**src/rtl/seg_scan_pkg.sv**
```systemverilog
// Shared constants and types for the seg_scan display driver.
// Segment patterns are {a,b,c,d,e,f,g,dp}, active-high.
package seg_scan_pkg;

   localparam logic [7:0] SEG_0 = 8'b1111_1100;
   localparam logic [7:0] SEG_1 = 8'b0110_0000;
   localparam logic [7:0] SEG_2 = 8'b1101_1010;
   localparam logic [7:0] SEG_3 = 8'b1111_0010;
   localparam logic [7:0] SEG_4 = 8'b0110_0110;
   localparam logic [7:0] SEG_5 = 8'b1011_0110;
   localparam logic [7:0] SEG_6 = 8'b1011_1110;
   localparam logic [7:0] SEG_7 = 8'b1110_0000;
   localparam logic [7:0] SEG_8 = 8'b1111_1110;
   localparam logic [7:0] SEG_9 = 8'b1111_0110;
   localparam logic [7:0] BLANK = 8'h00;

   localparam int NDIGITS = 8;

   typedef enum logic [1:0] {
      IDLE   = 2'd0,
      CONV   = 2'd1,
      COMMIT = 2'd2
   } state_e;

   function automatic logic [7:0] seg_encode(input logic [3:0] d);
      logic [7:0] p;
      case (d)
         4'd0:    p = SEG_0;
         4'd1:    p = SEG_1;
         4'd2:    p = SEG_2;
         4'd3:    p = SEG_3;
         4'd4:    p = SEG_4;
         4'd5:    p = SEG_5;
         4'd6:    p = SEG_6;
         4'd7:    p = SEG_7;
         4'd8:    p = SEG_8;
         4'd9:    p = SEG_9;
         default: p = BLANK;
      endcase
      return p;
   endfunction

endpackage

```
**src/rtl/bin2bcd5.sv**
```systemverilog
// Sequential 5-bit double-dabble: one shift-add-3 step per cycle.
// busy_o is high while further steps follow the current one.
module bin2bcd5
   import seg_scan_pkg::*;
(
   input  logic       clk_i,
   input  logic       rst_i,
   input  logic       start_i,
   input  logic [4:0] value_i,
   output logic       busy_o,
   output logic [3:0] tens_o,
   output logic [3:0] ones_o
);

   logic [4:0] bin_q, bin_d;
   logic [7:0] bcd_q, bcd_d;
   logic [2:0] cnt_q, cnt_d;
   logic [3:0] t_adj, o_adj;

   // Load on start, otherwise perform one adjust-and-shift step per cycle.
   always_comb begin
      bin_d = bin_q;
      bcd_d = bcd_q;
      cnt_d = cnt_q;
      t_adj = bcd_q[7:4] + ((bcd_q[7:4] >= 4'd5) ? 4'd3 : 4'd0);
      o_adj = bcd_q[3:0] + ((bcd_q[3:0] >= 4'd5) ? 4'd3 : 4'd0);
      if (start_i) begin
         bin_d = value_i;
         bcd_d = '0;
         cnt_d = 3'd5;
      end else if (cnt_q != 3'd0) begin
         {bcd_d, bin_d} = {t_adj, o_adj, bin_q} << 1;
         cnt_d = cnt_q - 3'd1;
      end
   end

   // Scratch and step counter registers.
   always_ff @(posedge clk_i or posedge rst_i) begin
      if (rst_i) begin
         bin_q <= '0;
         bcd_q <= '0;
         cnt_q <= '0;
      end else begin
         bin_q <= bin_d;
         bcd_q <= bcd_d;
         cnt_q <= cnt_d;
      end
   end

   assign busy_o = (cnt_q > 3'd1);
   assign tens_o = bcd_q[7:4];
   assign ones_o = bcd_q[3:0];

endmodule

```
**src/rtl/seg_scan.sv**
```systemverilog
// Two-digit decimal display of a 5-bit sum on an 8-digit
// multiplexed seven-segment panel with a continuous scan.
module seg_scan
   import seg_scan_pkg::*;
#(
   parameter int unsigned DIV = 4
)
(
   input  logic               CLK_i,
   input  logic               CLR_i,
   input  logic               ld_i,
   input  logic [4:0]         sum_i,
   output logic               busy_o,
   output logic [7:0]         ans_o,
   output logic [NDIGITS-1:0] bit_o
);

   localparam int          IW   = $clog2(NDIGITS);
   localparam logic [15:0] LAST = 16'(DIV - 1);

   state_e state_q, state_d;
   logic   start, commit;
   logic   bcd_busy;
   logic [3:0] bcd_tens, bcd_ones;
   logic [3:0] tens_q, ones_q, tens_d, ones_d;
   logic [15:0] presc_q, presc_d;
   logic [IW-1:0] idx_q, idx_d;
   logic [7:0] ans_q, ans_d;
   logic [NDIGITS-1:0] bit_q, bit_d;

   assign start = (state_q == IDLE) && ld_i;

   bin2bcd5 u_bcd (
      .clk_i   (CLK_i),
      .rst_i   (CLR_i),
      .start_i (start),
      .value_i (sum_i),
      .busy_o  (bcd_busy),
      .tens_o  (bcd_tens),
      .ones_o  (bcd_ones)
   );

   // Conversion control: idle, wait out the steps, then one commit cycle.
   always_comb begin
      state_d = state_q;
      commit  = 1'b0;
      case (state_q)
         IDLE:    if (ld_i) state_d = CONV;
         CONV:    if (!bcd_busy) state_d = COMMIT;
         COMMIT: begin
            commit  = 1'b1;
            state_d = IDLE;
         end
         default: state_d = IDLE;
      endcase
   end

   // Display value, prescaler and the segment/select pair for the next digit.
   always_comb begin
      tens_d  = commit ? bcd_tens : tens_q;
      ones_d  = commit ? bcd_ones : ones_q;
      presc_d = (presc_q == LAST) ? 16'd0 : presc_q + 16'd1;
      idx_d   = (presc_q == LAST) ? idx_q + 1'b1 : idx_q;
      bit_d   = {{(NDIGITS-1){1'b0}}, 1'b1} << idx_d;
      ans_d   = BLANK;
      if (idx_d == IW'(0))
         ans_d = seg_encode(ones_q);
      else if (idx_d == IW'(1) && tens_q != 4'd0)
         ans_d = seg_encode(tens_q);
   end

   // All control and display state.
   always_ff @(posedge CLK_i or posedge CLR_i) begin
      if (CLR_i) begin
         state_q <= IDLE;
         tens_q  <= '0;
         ones_q  <= '0;
         presc_q <= '0;
         idx_q   <= '0;
         ans_q   <= BLANK;
         bit_q   <= {{(NDIGITS-1){1'b0}}, 1'b1};
      end else begin
         state_q <= state_d;
         tens_q  <= tens_d;
         ones_q  <= ones_d;
         presc_q <= presc_d;
         idx_q   <= idx_d;
         ans_q   <= ans_d;
         bit_q   <= bit_d;
      end
   end

   assign busy_o = (state_q != IDLE);
   assign ans_o  = ans_q;
   assign bit_o  = bit_q;

endmodule

```
**config.mk**
```make
export PLATFORM = ihp-sg13g2
export DESIGN_NAME = seg_scan
export DESIGN_NICKNAME = d
export VERILOG_FILES = /design/src/rtl/seg_scan_pkg.sv /design/src/rtl/bin2bcd5.sv /design/src/rtl/seg_scan.sv
export SDC_FILE = /design/constraint.sdc
export NUM_CORES = 1
export LEC_CHECK = 0
export BUFFER_PORTS_ARGS = -buffer_cell sg13g2_buf_2
export CAP_MARGIN = 20
export CORE_MARGIN = 20
export CORE_UTILIZATION = 30
export DETAILED_ROUTE_END_ITERATION = 6
export PLACE_DENSITY = 0.55
export SLEW_MARGIN = 20
export SYNTH_ARGS = -nofsm -noshare
export SYNTH_HDL_FRONTEND = slang
export SYNTH_SLANG_ARGS = --single-unit
```
**constraint.sdc**
```tcl
create_clock -name CLK_i -period 1.54 [get_ports CLK_i]
set_input_delay 0.308 -clock CLK_i [delete_from_list [all_inputs] [get_ports CLK_i]]
set_output_delay 0.308 -clock CLK_i [all_outputs]
set_load 0.03 [all_outputs]
```
**ihp-sg13g2_excerpts/config.mk**
```make
# Excerpt of ihp-sg13g2/config.mk
# The design's config.mk overrides what is set with ?=.
export DONT_USE_CELLS += \
sg13g2_lgcp_1 \
sg13g2_sighold \
sg13g2_slgcp_1 \
sg13g2_dfrbp_2
export MIN_ROUTING_LAYER    ?= Metal2
export MAX_ROUTING_LAYER    ?= Metal5
```
**ihp-sg13g2_excerpts/tech.lef**
```lef
# Excerpt of ihp-sg13g2/lef/sg13g2_tech.lef
LAYER Metal2
  TYPE ROUTING ;
  DIRECTION VERTICAL ;
  PITCH 0.48 ;
  WIDTH 0.20 ;
END Metal2
LAYER Metal3
  TYPE ROUTING ;
  DIRECTION HORIZONTAL ;
  PITCH 0.42 ;
  WIDTH 0.20 ;
END Metal3
LAYER Metal4
  TYPE ROUTING ;
  DIRECTION VERTICAL ;
  PITCH 0.48 ;
  WIDTH 0.20 ;
END Metal4
LAYER Metal5
  TYPE ROUTING ;
  DIRECTION HORIZONTAL ;
  PITCH 0.42 ;
  WIDTH 0.20 ;
END Metal5
# Excerpt of ihp-sg13g2/lef/sg13g2_stdcell.lef
SITE CoreSite
  CLASS CORE ;
  SIZE 0.48 BY 3.78 ;
END CoreSite
```
**ihp-sg13g2_excerpts/setRC.tcl**
```tcl
# Excerpt of ihp-sg13g2/setRC.tcl
# kohm/um and pF/um, for estimates until the routed wires are extracted.
set_layer_rc -layer Metal2 -resistance 2.53519E-03 -capacitance 1.69121E-04
set_layer_rc -layer Metal3 -resistance 1.54329E-03 -capacitance 1.82832E-04
set_layer_rc -layer Metal4 -resistance 6.31424E-04 -capacitance 1.66454E-04
set_layer_rc -layer Metal5 -resistance 6.84051E-04 -capacitance 8.57431E-05
set_wire_rc -signal -resistance 2.07259E-03 -capacitance 1.73072E-04
set_wire_rc -clock -resistance 2.48603E-03 -capacitance 1.44812E-04
```
**ihp-sg13g2_excerpts/cells.lib**
```liberty
/* Parts of the Liberty data used for synthesis and timing (excerpt, values as in the source).
   Cells: for some kinds of gate, the type with the most instances after synthesis of the first run.
   Some cells of the worst setup path after layout of the first run are included. Some of that
   path's arcs have their delay table, with only the index points near the path's slews and loads.
   Where several tables fit an arc's edges, the slowest sets its delay; tables that set no delay on
   this path are left out. Other cells, attributes and tables are omitted. */
/* ihp-sg13g2/lib/sg13g2_stdcell_typ_1p20V_25C.lib */
library (sg13g2_stdcell_typ_1p20V_25C) {
  delay_model : table_lookup;
  capacitive_load_unit (1,pf);
  leakage_power_unit : "1pW";
  time_unit : "1ns";
  voltage_unit : "1V";
  nom_temperature : 25;
  nom_voltage : 1.2;
  operating_conditions (sg13g2_stdcell_typ_1p20V_25C) {
    process : 1;
    temperature : 25;
    voltage : 1.2;
  }
  lu_table_template (TIMING_DELAY_7x7ds1) {
    variable_1 : input_net_transition;
    variable_2 : total_output_net_capacitance;
  }
  cell (sg13g2_a21oi_1) {
    area : 9.072;
    cell_leakage_power : 114.477;
    pin (Y) {
      direction : "output";
      function : "!((A1*A2)+B1)";
    }
    pin (A1) {
      direction : "input";
      capacitance : 0.00301392;
      rise_capacitance : 0.00298592;
      fall_capacitance : 0.00304192;
    }
    pin (A2) {
      direction : "input";
      capacitance : 0.00304949;
      rise_capacitance : 0.00309582;
      fall_capacitance : 0.00300316;
    }
    pin (B1) {
      direction : "input";
      capacitance : 0.00287829;
      rise_capacitance : 0.0029488;
      fall_capacitance : 0.00280779;
    }
  }
  cell (sg13g2_dfrbpq_1) {
    area : 48.9888;
    cell_leakage_power : 510.516;
    pin (Q) {
      direction : "output";
      function : "IQ";
      timing () {
        related_pin : "CLK";
        timing_sense : non_unate;
        timing_type : rising_edge;
        cell_fall (TIMING_DELAY_7x7ds1) {
          index_1 ("0.0186, 0.0966");
          index_2 ("0.001, 0.0234");
          values ( \
            "0.154285, 0.209118", \
            "0.191894, 0.246853" \
          );
        }
      }
    }
    pin (CLK) {
      direction : "input";
      capacitance : 0.00276968;
      rise_capacitance : 0.00296935;
      fall_capacitance : 0.00253673;
    }
    pin (D) {
      direction : "input";
      capacitance : 0.00141962;
      rise_capacitance : 0.00140953;
      fall_capacitance : 0.00142972;
    }
    pin (RESET_B) {
      direction : "input";
      capacitance : 0.00508666;
      rise_capacitance : 0.00509659;
      fall_capacitance : 0.00507838;
    }
    ff (IQ,IQN) {
      clear : "RESET_B'";
      clocked_on : "CLK";
      next_state : "D";
    }
  }
  cell (sg13g2_mux2_2) {
    area : 19.9584;
    pin (X) {
      direction : "output";
      function : "(!S*A0)+(S*A1)";
      timing () {
        related_pin : "S";
        timing_sense : negative_unate;
        timing_type : combinational;
        when : "(A0 * !A1)";
        cell_fall (TIMING_DELAY_7x7ds1) {
          index_1 ("0.174, 0.3294, 0.6408");
          index_2 ("0.001, 0.0468");
          values ( \
            "0.214624, 0.293276", \
            "0.245266, 0.323874", \
            "0.28999, 0.36845" \
          );
        }
      }
    }
    pin (A0) {
      direction : "input";
      capacitance : 0.00277208;
      rise_capacitance : 0.00281155;
      fall_capacitance : 0.0027326;
    }
    pin (A1) {
      direction : "input";
      capacitance : 0.00287527;
      rise_capacitance : 0.00291488;
      fall_capacitance : 0.00283566;
    }
    pin (S) {
      direction : "input";
      capacitance : 0.00504218;
      rise_capacitance : 0.0050886;
      fall_capacitance : 0.00499575;
    }
  }
  cell (sg13g2_nand2_1) {
    area : 7.2576;
    cell_leakage_power : 81.2456;
    pin (Y) {
      direction : "output";
      function : "!(A*B)";
    }
    pin (A) {
      direction : "input";
      capacitance : 0.00288593;
      rise_capacitance : 0.00292764;
      fall_capacitance : 0.00284422;
    }
    pin (B) {
      direction : "input";
      capacitance : 0.00297812;
      rise_capacitance : 0.00309603;
      fall_capacitance : 0.0028602;
    }
  }
  cell (sg13g2_nand4_1) {
    area : 10.8864;
    pin (Y) {
      direction : "output";
      function : "!(A*B*C*D)";
      timing () {
        related_pin : "C";
        timing_sense : negative_unate;
        timing_type : combinational;
        cell_fall (TIMING_DELAY_7x7ds1) {
          index_1 ("0.174, 0.3294");
          index_2 ("0.001, 0.0234, 0.039");
          values ( \
            "0.122763, 0.31317, 0.436788", \
            "0.149237, 0.359991, 0.487556" \
          );
        }
      }
    }
    pin (A) {
      direction : "input";
      capacitance : 0.00287103;
      rise_capacitance : 0.00290247;
      fall_capacitance : 0.00283958;
    }
    pin (B) {
      direction : "input";
      capacitance : 0.00301034;
      rise_capacitance : 0.00310698;
      fall_capacitance : 0.00291369;
    }
    pin (C) {
      direction : "input";
      capacitance : 0.00302907;
      rise_capacitance : 0.00313842;
      fall_capacitance : 0.00291972;
    }
    pin (D) {
      direction : "input";
      capacitance : 0.00299934;
      rise_capacitance : 0.00312127;
      fall_capacitance : 0.00287742;
    }
  }
  cell (sg13g2_nor2_1) {
    area : 7.2576;
    cell_leakage_power : 82.9235;
    pin (Y) {
      direction : "output";
      function : "!(A+B)";
      timing () {
        related_pin : "B";
        timing_sense : negative_unate;
        timing_type : combinational;
        cell_rise (TIMING_DELAY_7x7ds1) {
          index_1 ("0.0186, 0.0966, 0.174");
          index_2 ("0.001, 0.0234, 0.039");
          values ( \
            "0.0354437, 0.167884, 0.257977", \
            "0.0583183, 0.203188, 0.293381", \
            "0.0706742, 0.236449, 0.327929" \
          );
        }
      }
    }
    pin (A) {
      direction : "input";
      capacitance : 0.00304068;
      rise_capacitance : 0.00301218;
      fall_capacitance : 0.00306918;
    }
    pin (B) {
      direction : "input";
      capacitance : 0.00291906;
      rise_capacitance : 0.00299277;
      fall_capacitance : 0.00284534;
    }
  }
  cell (sg13g2_nor4_1) {
    area : 10.8864;
    pin (Y) {
      direction : "output";
      function : "!(A+B+C+D)";
      timing () {
        related_pin : "B";
        timing_sense : negative_unate;
        timing_type : combinational;
        cell_rise (TIMING_DELAY_7x7ds1) {
          index_1 ("0.0186, 0.0966");
          index_2 ("0.001, 0.0234");
          values ( \
            "0.110973, 0.377816", \
            "0.136035, 0.404107" \
          );
        }
      }
    }
    pin (A) {
      direction : "input";
      capacitance : 0.00298675;
      rise_capacitance : 0.0029524;
      fall_capacitance : 0.00302109;
    }
    pin (B) {
      direction : "input";
      capacitance : 0.003003;
      rise_capacitance : 0.00299387;
      fall_capacitance : 0.00301212;
    }
    pin (C) {
      direction : "input";
      capacitance : 0.00297233;
      rise_capacitance : 0.00298617;
      fall_capacitance : 0.00295848;
    }
    pin (D) {
      direction : "input";
      capacitance : 0.00283259;
      rise_capacitance : 0.00292446;
      fall_capacitance : 0.00274073;
    }
  }
  cell (sg13g2_o21ai_1) {
    area : 9.072;
    cell_leakage_power : 126.64;
    pin (Y) {
      direction : "output";
      function : "!((A1+A2)*B1)";
      timing () {
        related_pin : "A1";
        timing_sense : negative_unate;
        timing_type : combinational;
        cell_rise (TIMING_DELAY_7x7ds1) {
          index_1 ("0.0186, 0.0966, 0.174");
          index_2 ("0.001, 0.0234");
          values ( \
            "0.0668415, 0.223627", \
            "0.0953483, 0.256032", \
            "0.113884, 0.283765" \
          );
        }
      }
    }
    pin (A1) {
      direction : "input";
      capacitance : 0.00337155;
      rise_capacitance : 0.00346418;
      fall_capacitance : 0.00327892;
    }
    pin (A2) {
      direction : "input";
      capacitance : 0.0033406;
      rise_capacitance : 0.00352754;
      fall_capacitance : 0.00315366;
    }
    pin (B1) {
      direction : "input";
      capacitance : 0.00320963;
      rise_capacitance : 0.00329962;
      fall_capacitance : 0.00311964;
    }
  }
}
```
# == Use of the excerpt's cells after synthesis of the first run ==
# synth_cells_by_type
lib_cell,count,total_area_um2
dfrbpq_1,60,2939.3
o21ai_1,35,317.5
nand2_1,28,203.2
nor2_1,21,152.4
a21oi_1,20,181.4
nor4_1,6,65.3
nand4_1,5,54.4
mux2_2,1,20.0
types not in the excerpt (19),118,1240.9
total,294,5174.5

# == Cell delays on the worst setup path of the routed design of the first run ==
# Loads are pin plus wire capacitance. Wire resistance can move a delay away from a plain table lookup.
# layout_launch
path_kind,register -> register
launch_clk_at_ns,0.3232
# layout_arcs
lib_cell,arc,edge_in_out,input_wire_delay_ns,input_transition_ns,load_pF,arc_delay_ns,out_arrival_ns
dfrbpq_1,CLK -> Q,rise -> fall,0.0000,0.0303,0.0183,0.2023,0.5255
nor4_1,B -> Y,fall -> rise,0.0001,0.0640,0.0084,0.2134,0.7390
nand4_1,C -> Y,rise -> fall,0.0001,0.1947,0.0112,0.2145,0.9537
nor2_1,B -> Y,fall -> rise,0.0001,0.1640,0.0213,0.2164,1.1702
mux2_2,S -> X,rise -> fall,0.0003,0.2075,0.0257,0.2634,1.4338
o21ai_1,A1 -> Y,fall -> rise,0.0004,0.0708,0.0033,0.1026,1.5367
# layout_capture
arrival_ns,1.5367
required_ns,1.7347
slack_ns,0.1979

==> impl_metrics.ini, run 1 <==
[sta]
drv_fanout = 1
holdWs_ps = 142
max_freq_mhz = 745
period_share = 0.871
finalMaxSlewViolations = 0
max_slew_margin = 0.888
setup_viol = 0
tns_ps = 0
tightest_slew_ps = 280
hold_violations = 0
timing.final.ws_setup_ps = 198
skew_ps = 3.31
rsz0062_at_grt = false
fin_crit_ps = 1340

[setup_path]
crit_path_end_kind = flip-flop
path_class = flip-flop to flip-flop
start_kind = flip-flop
worst-path-max-fanout = 6
worstPathArrival_ps = 1540
cp_data_required_time_ps = 1730

[floorplan]
num_tap_cells = 0
die_area_um2 = 29400
design.core.area_um2 = 16800
pin_count = 25
num_rows = 34
initial_utilization = 0.307
die_h_um = 171
fp.dieW_um = 171

[global_routing]
grt_overflow = 0
grt_pass1_wl_mm = 12.5
grt_util_all_layers = 0.0383
antenna_found_initial = 0
grt_max_degree = 17
grt_pass1_vias = 2160

[routing]
drt-total-wl_mm = 7.53
drt-wirelength-per-cell_um = 21.3
viasPerCell = 5.89
ant_nets = 0
drt_iter0_markers = 70
drt_first_pass_iters = 4
vias = 2086
drc_errors = 0

[logic_synthesis]
yosysTopAreaCell = dfrbpq_1
ys_seq_area_frac = 0.568
synthesis.instances = 294
yosysMostFrequentCell = dfrbpq_1
netlist_top_cells_area = dfrbpq_1 (57%), o21ai_1 (6.1%), xnor2_1 (4.2%)
synth_area_um2 = 5170
syn_nets = 302
avgSynthCellArea_um2 = 17.6
synthFlopType = dfrbpq_1
ys_seq_elements = 60
yosysUniqueCellTypes = 27
synth.cells.most_frequent = dfrbpq_1 (60), o21ai_1 (35), nand2_1 (28)
netlist.area_leader.share = 0.568
synth_warnings = 1

[cells_and_area]
fin_area_um2 = 5920
synthToLayoutAreaGrowth_pct = 14.4
finalNetCount = 360
num_antenna_cells = 0
layout.cells.non_filler = 354
layout-drive-gt1-share = 0.124

[place]
dpl_worst_slack_ps = 206
hpwl_mm = 5.66
gp_routability_congestion = 0.477
post_dp_cell_area_um2 = 5510
dp_cells = 333
port-buffer-count = 23

[status]
violations = max-fanout violations
outcome = finished with violations

[flow_run]
max-cap-violations = 0

[power_and_ir_drop]
max-vdd-ir-drop_v = 0.00850
p_leak_nw = 707
p_per_area_nw_per_um2 = 792

[clock_tree]
tritoncts = built
cts_resized = 0
path_clk_slew_ps = 30
cts_max_path_buffers = 2
cts_root_buffer = buf_4
cts_setup_buffers = 0
ctsHoldBuffers = 0
cts_buffers = 17
clock_sinks = 60
clk_latency_ps = 320
htree_levels = 4

[hold_path]
min_path_type = primary input to flip-flop
==> kinds of logic (layout without fill, tap and decap cells) <==
logic type      count (synthesis)  in the layout  synth area share
compound gates                 63             63             0.115
other cells                     1              1           0.00140
mux                             9              9            0.0319
simple gates                  112            112             0.189
buf+inv                        26             86            0.0309
flops                          60             60             0.568
xor+xnor                       23             23            0.0645
==> report_power, final <==
| group | total, mW | internal, mW | switching (mW) |
|---|---|---|---|
| registers | 2.65 | 2.48 | 0.175 |
| clock network | 1.22 | 0.788 | 0.427 |
| logic | 0.823 | 0.368 | 0.455 |
==> metrics by stage <==
step | total power [mW] | utilization
finish | 4.69 | 0.352
global route | 4.94 | 0.352
CTS | 4.73 | 0.352
detailed placement | 3.50 | 0.327
global placement | 3.49 | 0.327
floorplan | 3.28 | -
==> cell type report <==
type / instances / area [um2]
Clock buffer: 17 / 392
Clock inverter: 4 / 21.8
Fill cell: 1100 / 10900
Inverter: 16 / 88.9
Multi-Input combinational cell: 207 / 2070
Sequential cell: 60 / 2940
Tie cell: 1 / 7.26
Timing Repair Buffer: 49 / 405
==> layout by cell type (no fill, tap or decap), types with 2 or more instances in the layout <==
| master | synthesis | layout |
|---|---|---|
| a21o_1 | 2 | 2 |
| a21oi_1 | 20 | 20 |
| a22oi_1 | 5 | 5 |
| and2_1 | 10 | 10 |
| and4_1 | 2 | 2 |
| buf_1 | 10 | 25 |
| buf_2 | 0 | 23 |
| buf_4 | 0 | 2 |
| buf_8 | 0 | 16 |
| dfrbpq_1 | 60 | 60 |
| inv_1 | 16 | 19 |
| mux2_1 | 8 | 8 |
| nand2_1 | 28 | 28 |
| nand2b_1 | 7 | 7 |
| nand3_1 | 12 | 12 |
| nand4_1 | 5 | 5 |
| nor2_1 | 21 | 21 |
| nor2b_1 | 5 | 5 |
| nor3_1 | 10 | 10 |
| nor4_1 | 6 | 6 |
| o21ai_1 | 35 | 35 |
| or2_1 | 2 | 2 |
| or3_1 | 2 | 2 |
| xnor2_1 | 15 | 15 |
| xor2_1 | 8 | 8 |
==> worst max-delay path: stages, from the launching register on <==
cell and delay (ps):
dfrbpq_1 200, nor4_1 210, nand4_1 210, nor2_1 220, mux2_2 260, o21ai_1 100
==> state kept, by name, summed over array words and instances (netlist names) <==
signal / cells
presc_q: 16
idx_q: 3
tens_q: 4
u_bcd.cnt_q: 3
state_q: 2
ones_q: 4
u_bcd.bcd_q: 8
bit_o: 8
u_bcd.bin_q: 5
ans_o: 7
==> routing by layer <==
layer	vias up	wire length [um]	global-route usage
Metal1	1173	-	-
Metal2	908	4090	0.0925
Metal3	5	3420	0.0637
Metal4	0	23	0
Metal5	-	0	0
==> final timing paths <==
path                        startpoint              to  slack (ps)  cells after the start
max reg2reg                 presc_q[2]        ans_o[6]         200                      5
max in group asynchronous        CLR_i  u_bcd.bin_q[4]         890                      4
max                         presc_q[2]        ans_o[6]         200                      5
min reg2reg                presc_q[15]     presc_q[15]         280                      1
min                           sum_i[1]  u_bcd.bin_q[1]         140                      3
min in group asynchronous        CLR_i      presc_q[5]         250                      2
No activity file was read; power rests on OpenSTA's default activity.
==> inputs of run 2 (changes only) <==
Settings changed: CELL_PAD_IN_SITES_DETAIL_PLACEMENT set to 1, CELL_PAD_IN_SITES_GLOBAL_PLACEMENT set to 1, PLACE_DENSITY 0.55 to 0.63, SYNTH_HIERARCHICAL set to 1.
==> run 2 against run 1 <==
Net effect: first-iteration DRC count is 21% higher; critical path type unchanged; flip-flop and latch count stayed put; hold slack better by 5.8 ps; largest power group unchanged; the run still ends with max-fanout violations unresolved; critical path depth stayed put.
==> impl_metrics.ini, run 2 <==
[routing]
viasPerCell = 6.10
drc_errors = 0
ant_nets = 0
drt_first_pass_iters = 4
drt-wirelength-per-cell_um = 24.7
drt_iter0_markers = 85
vias = 2160
drt-total-wl_mm = 8.73

[clock_tree]
path_clk_slew_ps = 30
clk_latency_ps = 330
cts_root_buffer = buf_4
cts_resized = 0
ctsHoldBuffers = 0
htree_levels = 4
clock_sinks = 60
cts_setup_buffers = 0
tritoncts = built
cts_buffers = 17
cts_max_path_buffers = 2

[sta]
fin_crit_ps = 1320
setup_viol = 0
tns_ps = 0
finalMaxSlewViolations = 0
tightest_slew_ps = 317
timing.final.ws_setup_ps = 220
period_share = 0.857
drv_fanout = 1
max_freq_mhz = 757
rsz0062_at_grt = false
max_slew_margin = 0.874
skew_ps = 2.25
hold_violations = 0

[logic_synthesis]
yosysMostFrequentCell = dfrbpq_1
syn_nets = 305
ys_seq_elements = 60
synthesis.instances = 297
synth_area_um2 = 5320
yosysUniqueCellTypes = 33
avgSynthCellArea_um2 = 17.9
yosysTopAreaCell = dfrbpq_1
netlist_top_cells_area = dfrbpq_1 (55%), o21ai_1 (5.3%), mux2_1 (5.1%)
ys_seq_area_frac = 0.552
synth_warnings = 4
synthFlopType = dfrbpq_1
netlist.area_leader.share = 0.552
synth.cells.most_frequent = dfrbpq_1 (60), o21ai_1 (31), nand2_1 (29)

[cells_and_area]
fin_area_um2 = 6020
synthToLayoutAreaGrowth_pct = 13.1
largest_reg_flops = 16
layout_common_cells = dfrbpq_1 (60), o21ai_1 (31), nand2_1 (29), inv_1 (27), buf_2 (24)
mostFrequentLayoutCell = dfrbpq_1
layout-drive-gt1-share = 0.138
num_antenna_cells = 0
finalNetCount = 360
regMostFlops = presc_q

[power_and_ir_drop]
switching_share = 0.237
p_int_mw = 3.82
combPwrFrac = 0.209
seq_power_share = 0.547
p_leak_nw = 693
max-vdd-ir-drop_v = 0.00879
p_per_area_nw_per_um2 = 832
power_frac_clock = 0.244
p_total_mw = 5.01
switchingPower_mw = 1.19

[setup_path]
reg2regPathDepth = 5
crit_path_end_kind = flip-flop
cp_data_required_time_ps = 1750
start_kind = flip-flop
worstPathArrival_ps = 1530
worst-path-max-fanout = 6
r2r-start = presc_q[1]
path_class = flip-flop to flip-flop
r2r_slack_ps = 220
r2r-end = presc_q[15]

[floorplan]
initial_utilization = 0.311
num_rows = 34
die_area_um2 = 30000
pin_count = 25
die_h_um = 173
num_tap_cells = 0
fp.dieW_um = 173
design.core.area_um2 = 17100

[place]
dpl_worst_slack_ps = 208
hpwl_mm = 6.64
post_dp_cell_area_um2 = 5600
gp_routability_congestion = 0.487
port-buffer-count = 23

[global_routing]
grt_max_degree = 17
grt_pass1_wl_mm = 14.4
grt_pass1_vias = 2275
grt_overflow = 0
grt_util_all_layers = 0.0416
antenna_found_initial = 0

[flow_run]
max-cap-violations = 0

[hold_path]
hold_end = u_bcd/bin_q[0]
whs_path_depth = 3
min_path_type = primary input to flip-flop
hp-start = sum_i[0]

[status]
outcome = finished with violations
violations = max-fanout violations
run 2: cell types whose count changed in the layout (fill, tap and decap cells not counted), moves of 4 or more:
cell,previous run,this run
and2_1,10,2
a21oi_1,20,15
or2_1,2,6
nand3_1,12,7
inv_1,19,27
o21ai_1,35,31
nand4_1,5,12
mux2_1,8,15
run 2: worst max-delay path, cell delays in order, from the launching register on:
cell and delay [ps]:
dfrbpq_1 230, and4_2 250, nand4_1 190, nor4_2 220, nand4_1 190, xnor2_1 120
run 2: cells by family after synthesis:
kind of cell / count (synthesis) / synth area share
other: 1 / 0.00136
DFF: 60 / 0.552
buffers and inverters: 35 / 0.0453
muxes: 17 / 0.0586
and+or+nand+nor: 108 / 0.185
xor gates and xnor gates: 21 / 0.0573
AOI/OAI and AO/OA: 55 / 0.0995
run 2: area by class of cell:
class	instances	area, um2
fillers	1190	11100
clock buffers	17	392
repair buffers	48	399
tie cells	1	7.26
flip-flops and latches	60	2940
multi-input cells	201	2130
clock inverters	4	21.8
inverters	23	125
run 2: through the flow:
step,hold WS (ps),cells,util
after global routing,131,354,0.352
after global placement,265,333,0.328
after CTS,128,354,0.352
final,148,354,0.352
after detailed placement,281,333,0.328
after floorplan,246,297,-
run 2: worst max-delay path by stage:
stage / startpoint / to / slack (ps) / depth (start not counted)
finish: presc_q[1] / presc_q[15] / 220 / 5
global route: presc_q[0] / presc_q[15] / 90 / 5
CTS: presc_q[1] / presc_q[15] / 200 / 5
detailed placement: presc_q[1] / presc_q[15] / 210 / 5
global placement: presc_q[1] / presc_q[15] / 250 / 5
floorplan: CLR_i / ans_o[1] / 260 / 1
run 2: layer usage:
metal | track usage | wire length [um] | part of all wire | up-vias
Metal1 | - | - | - | 1176
Metal2 | 0.111 | 5060 | 0.58 | 969
Metal3 | 0.0613 | 3600 | 0.41 | 15
Metal4 | 0 | 75 | 0.0086 | 0
Metal5 | 0 | 0 | 0 | -
run 2: power by group through the flow:
stage / clock (mW) / sequential, mW / combinational (mW)
3_5_place_dp: 0 / 2.76 / 1.05
6_report: 1.22 / 2.74 / 1.05
4_1_cts: 1.25 / 2.74 / 1.06
5_1_grt: 1.32 / 2.77 / 1.17
2_1_floorplan: 0 / 2.68 / 0.899
3_3_place_gp: 0 / 2.75 / 1.02
==> inputs of run 3 (changes only) <==
Settings changed: PLACE_DENSITY 0.63 to 0.61.
Clock period 1.54 ns to 1.45 ns, I/O delays scaled along.
==> run 3 against run 2 <==
Net effect: the flow still finishes with violations (max-fanout violations); core utilization up 0.096 points; critical endpoint unchanged; largest cell class unchanged; highest routed layer unchanged; fmax up 0.54%; sequential power up 6%; clock power up 7%; flip-flop and latch count unchanged; total power up 6.7%; clock skew up 0.96 ps; critical path depth unchanged.
==> impl_metrics.ini, run 3 (synthesis results as in run 2) <==
[sta]
tns_ps = 0
tightest_slew_ps = 413
max_slew_margin = 0.835
setup_viol = 0
period_share = 0.906
hold_violations = 0
holdWs_ps = 126
max_freq_mhz = 761
drv_fanout = 1
rsz0062_at_grt = false
finalMaxSlewViolations = 0
fin_crit_ps = 1310
skew_ps = 3.21

[floorplan]
num_tap_cells = 0
pin_count = 25
fp.dieW_um = 173
num_rows = 34
design.core.area_um2 = 17100
die_h_um = 173
initial_utilization = 0.311
die_area_um2 = 30000

[setup_path]
reg2regPathDepth = 5
critPathMaxStageDelay_ps = 250
crit_family = simple AND/OR/NAND/NOR gates
start_kind = flip-flop
r2r-start = presc_q[1]
path_class = flip-flop to flip-flop
crit_path_top_delay_cell = and4_2
path_cells = and4_2, nand4_1, nor4_2, nand4_1, xnor2_1
crit_path_end_kind = flip-flop
worstPathArrival_ps = 1520
cp_data_required_time_ps = 1660
crit_buf_inv = 0
r2r-end = presc_q[15]
worst-path-max-fanout = 6
crit_top_cell = nand4_1
r2r_slack_ps = 140

[place]
port-buffer-count = 23
gp_routability_congestion = 0.493
hpwl_mm = 6.35

[cells_and_area]
synthToLayoutAreaGrowth_pct = 13.4
num_antenna_cells = 0
finalNetCount = 356
largest_reg_flops = 16
regMostFlops = presc_q
layout_common_cells = dfrbpq_1 (60), o21ai_1 (31), nand2_1 (29), inv_1 (27), buf_2 (27)
mostFrequentLayoutCell = dfrbpq_1
layout-drive-gt1-share = 0.157

[status]
outcome = finished with violations
violations = max-fanout violations

[hold_path]
whs_path_depth = 3
min_path_type = primary input to flip-flop
hold_end = u_bcd/bin_q[0]
hp-start = sum_i[0]

[routing]
drt_first_pass_iters = 4
drt-wirelength-per-cell_um = 24.5
drt_iter0_markers = 68
ant_nets = 0
drt-total-wl_mm = 8.56
drc_errors = 0
viasPerCell = 6.13
vias = 2144

[clock_tree]
ctsHoldBuffers = 0
clk_latency_ps = 330
path_clk_slew_ps = 30
cts_max_path_buffers = 2
tritoncts = built
cts_resized = 0
cts_setup_buffers = 0
cts_root_buffer = buf_4
clock_sinks = 60
htree_levels = 4
cts_buffers = 17

[global_routing]
antenna_found_initial = 0
grt_overflow = 0
grt_pass1_wl_mm = 14.4
grt_pass1_vias = 2325
grt_util_all_layers = 0.0418
grt_max_degree = 17

[power_and_ir_drop]
max-vdd-ir-drop_v = 0.00790
p_per_area_nw_per_um2 = 885
p_leak_nw = 690

[flow_run]
max-cap-violations = 0
run 3: cell types whose count changed in the layout (fill, tap and decap cells not counted):
cell / before / now
buf_8: 16 / 18
buf_1: 23 / 13
buf_4: 2 / 3
buf_2: 24 / 27
run 3: power breakdown:
group / internal, mW / total (mW) / switching, mW
Combinational: 0.559 / 1.13 / 0.575
Sequential: 2.68 / 2.91 / 0.226
Clock: 0.837 / 1.30 / 0.463
run 3: final cells by class:
| type | instances | area (um2) |
|---|---|---|
| clock inverters | 4 | 21.8 |
| repair buffers | 44 | 415 |
| multi-input cells | 201 | 2130 |
| flip-flops and latches | 60 | 2940 |
| clock buffers | 17 | 392 |
| tie cells | 1 | 7.26 |
| fillers | 1216 | 11100 |
| inverters | 23 | 125 |
run 3: routing by layer:
layer	wire, um	track usage	vias to the layer above	share of wire
Metal2	4780	0.106	967	0.56
Metal5	0	0	-	0
Metal4	8	0	0	0.00093
Metal1	-	-	1173	-
Metal3	3770	0.0661	4	0.44
run 3: worst max path at each step:
stage | start | to | slack, ps | cells after the start
2_1_floorplan | CLR_i | ans_o[1] | 180 | 1
3_3_place_gp | presc_q[1] | presc_q[15] | 170 | 5
3_5_place_dp | presc_q[1] | presc_q[15] | 130 | 5
4_1_cts | presc_q[1] | presc_q[15] | 130 | 5
5_1_grt | presc_q[14] | ans_o[2] | 40 | 5
6_report | presc_q[1] | presc_q[15] | 140 | 5
run 3: worst min-delay path: stages:
cell and delay, ps:
buf_2 60, nand2_1 30, o21ai_1 40
run 3: through the flow:
stage / instances / area, um2 / setup slack (ps) / power [mW] / utilization
3_3_place_gp: 329 / 5620 / 173 / 4.04 / 0.329
6_report: 350 / 6030 / 137 / 5.34 / 0.353
5_1_grt: 350 / 6030 / 42.9 / 5.64 / 0.353
4_1_cts: 350 / 6030 / 127 / 5.40 / 0.353
2_1_floorplan: 297 / 5320 / 184 / 3.80 / -
3_5_place_dp: 329 / 5620 / 132 / 4.07 / 0.329
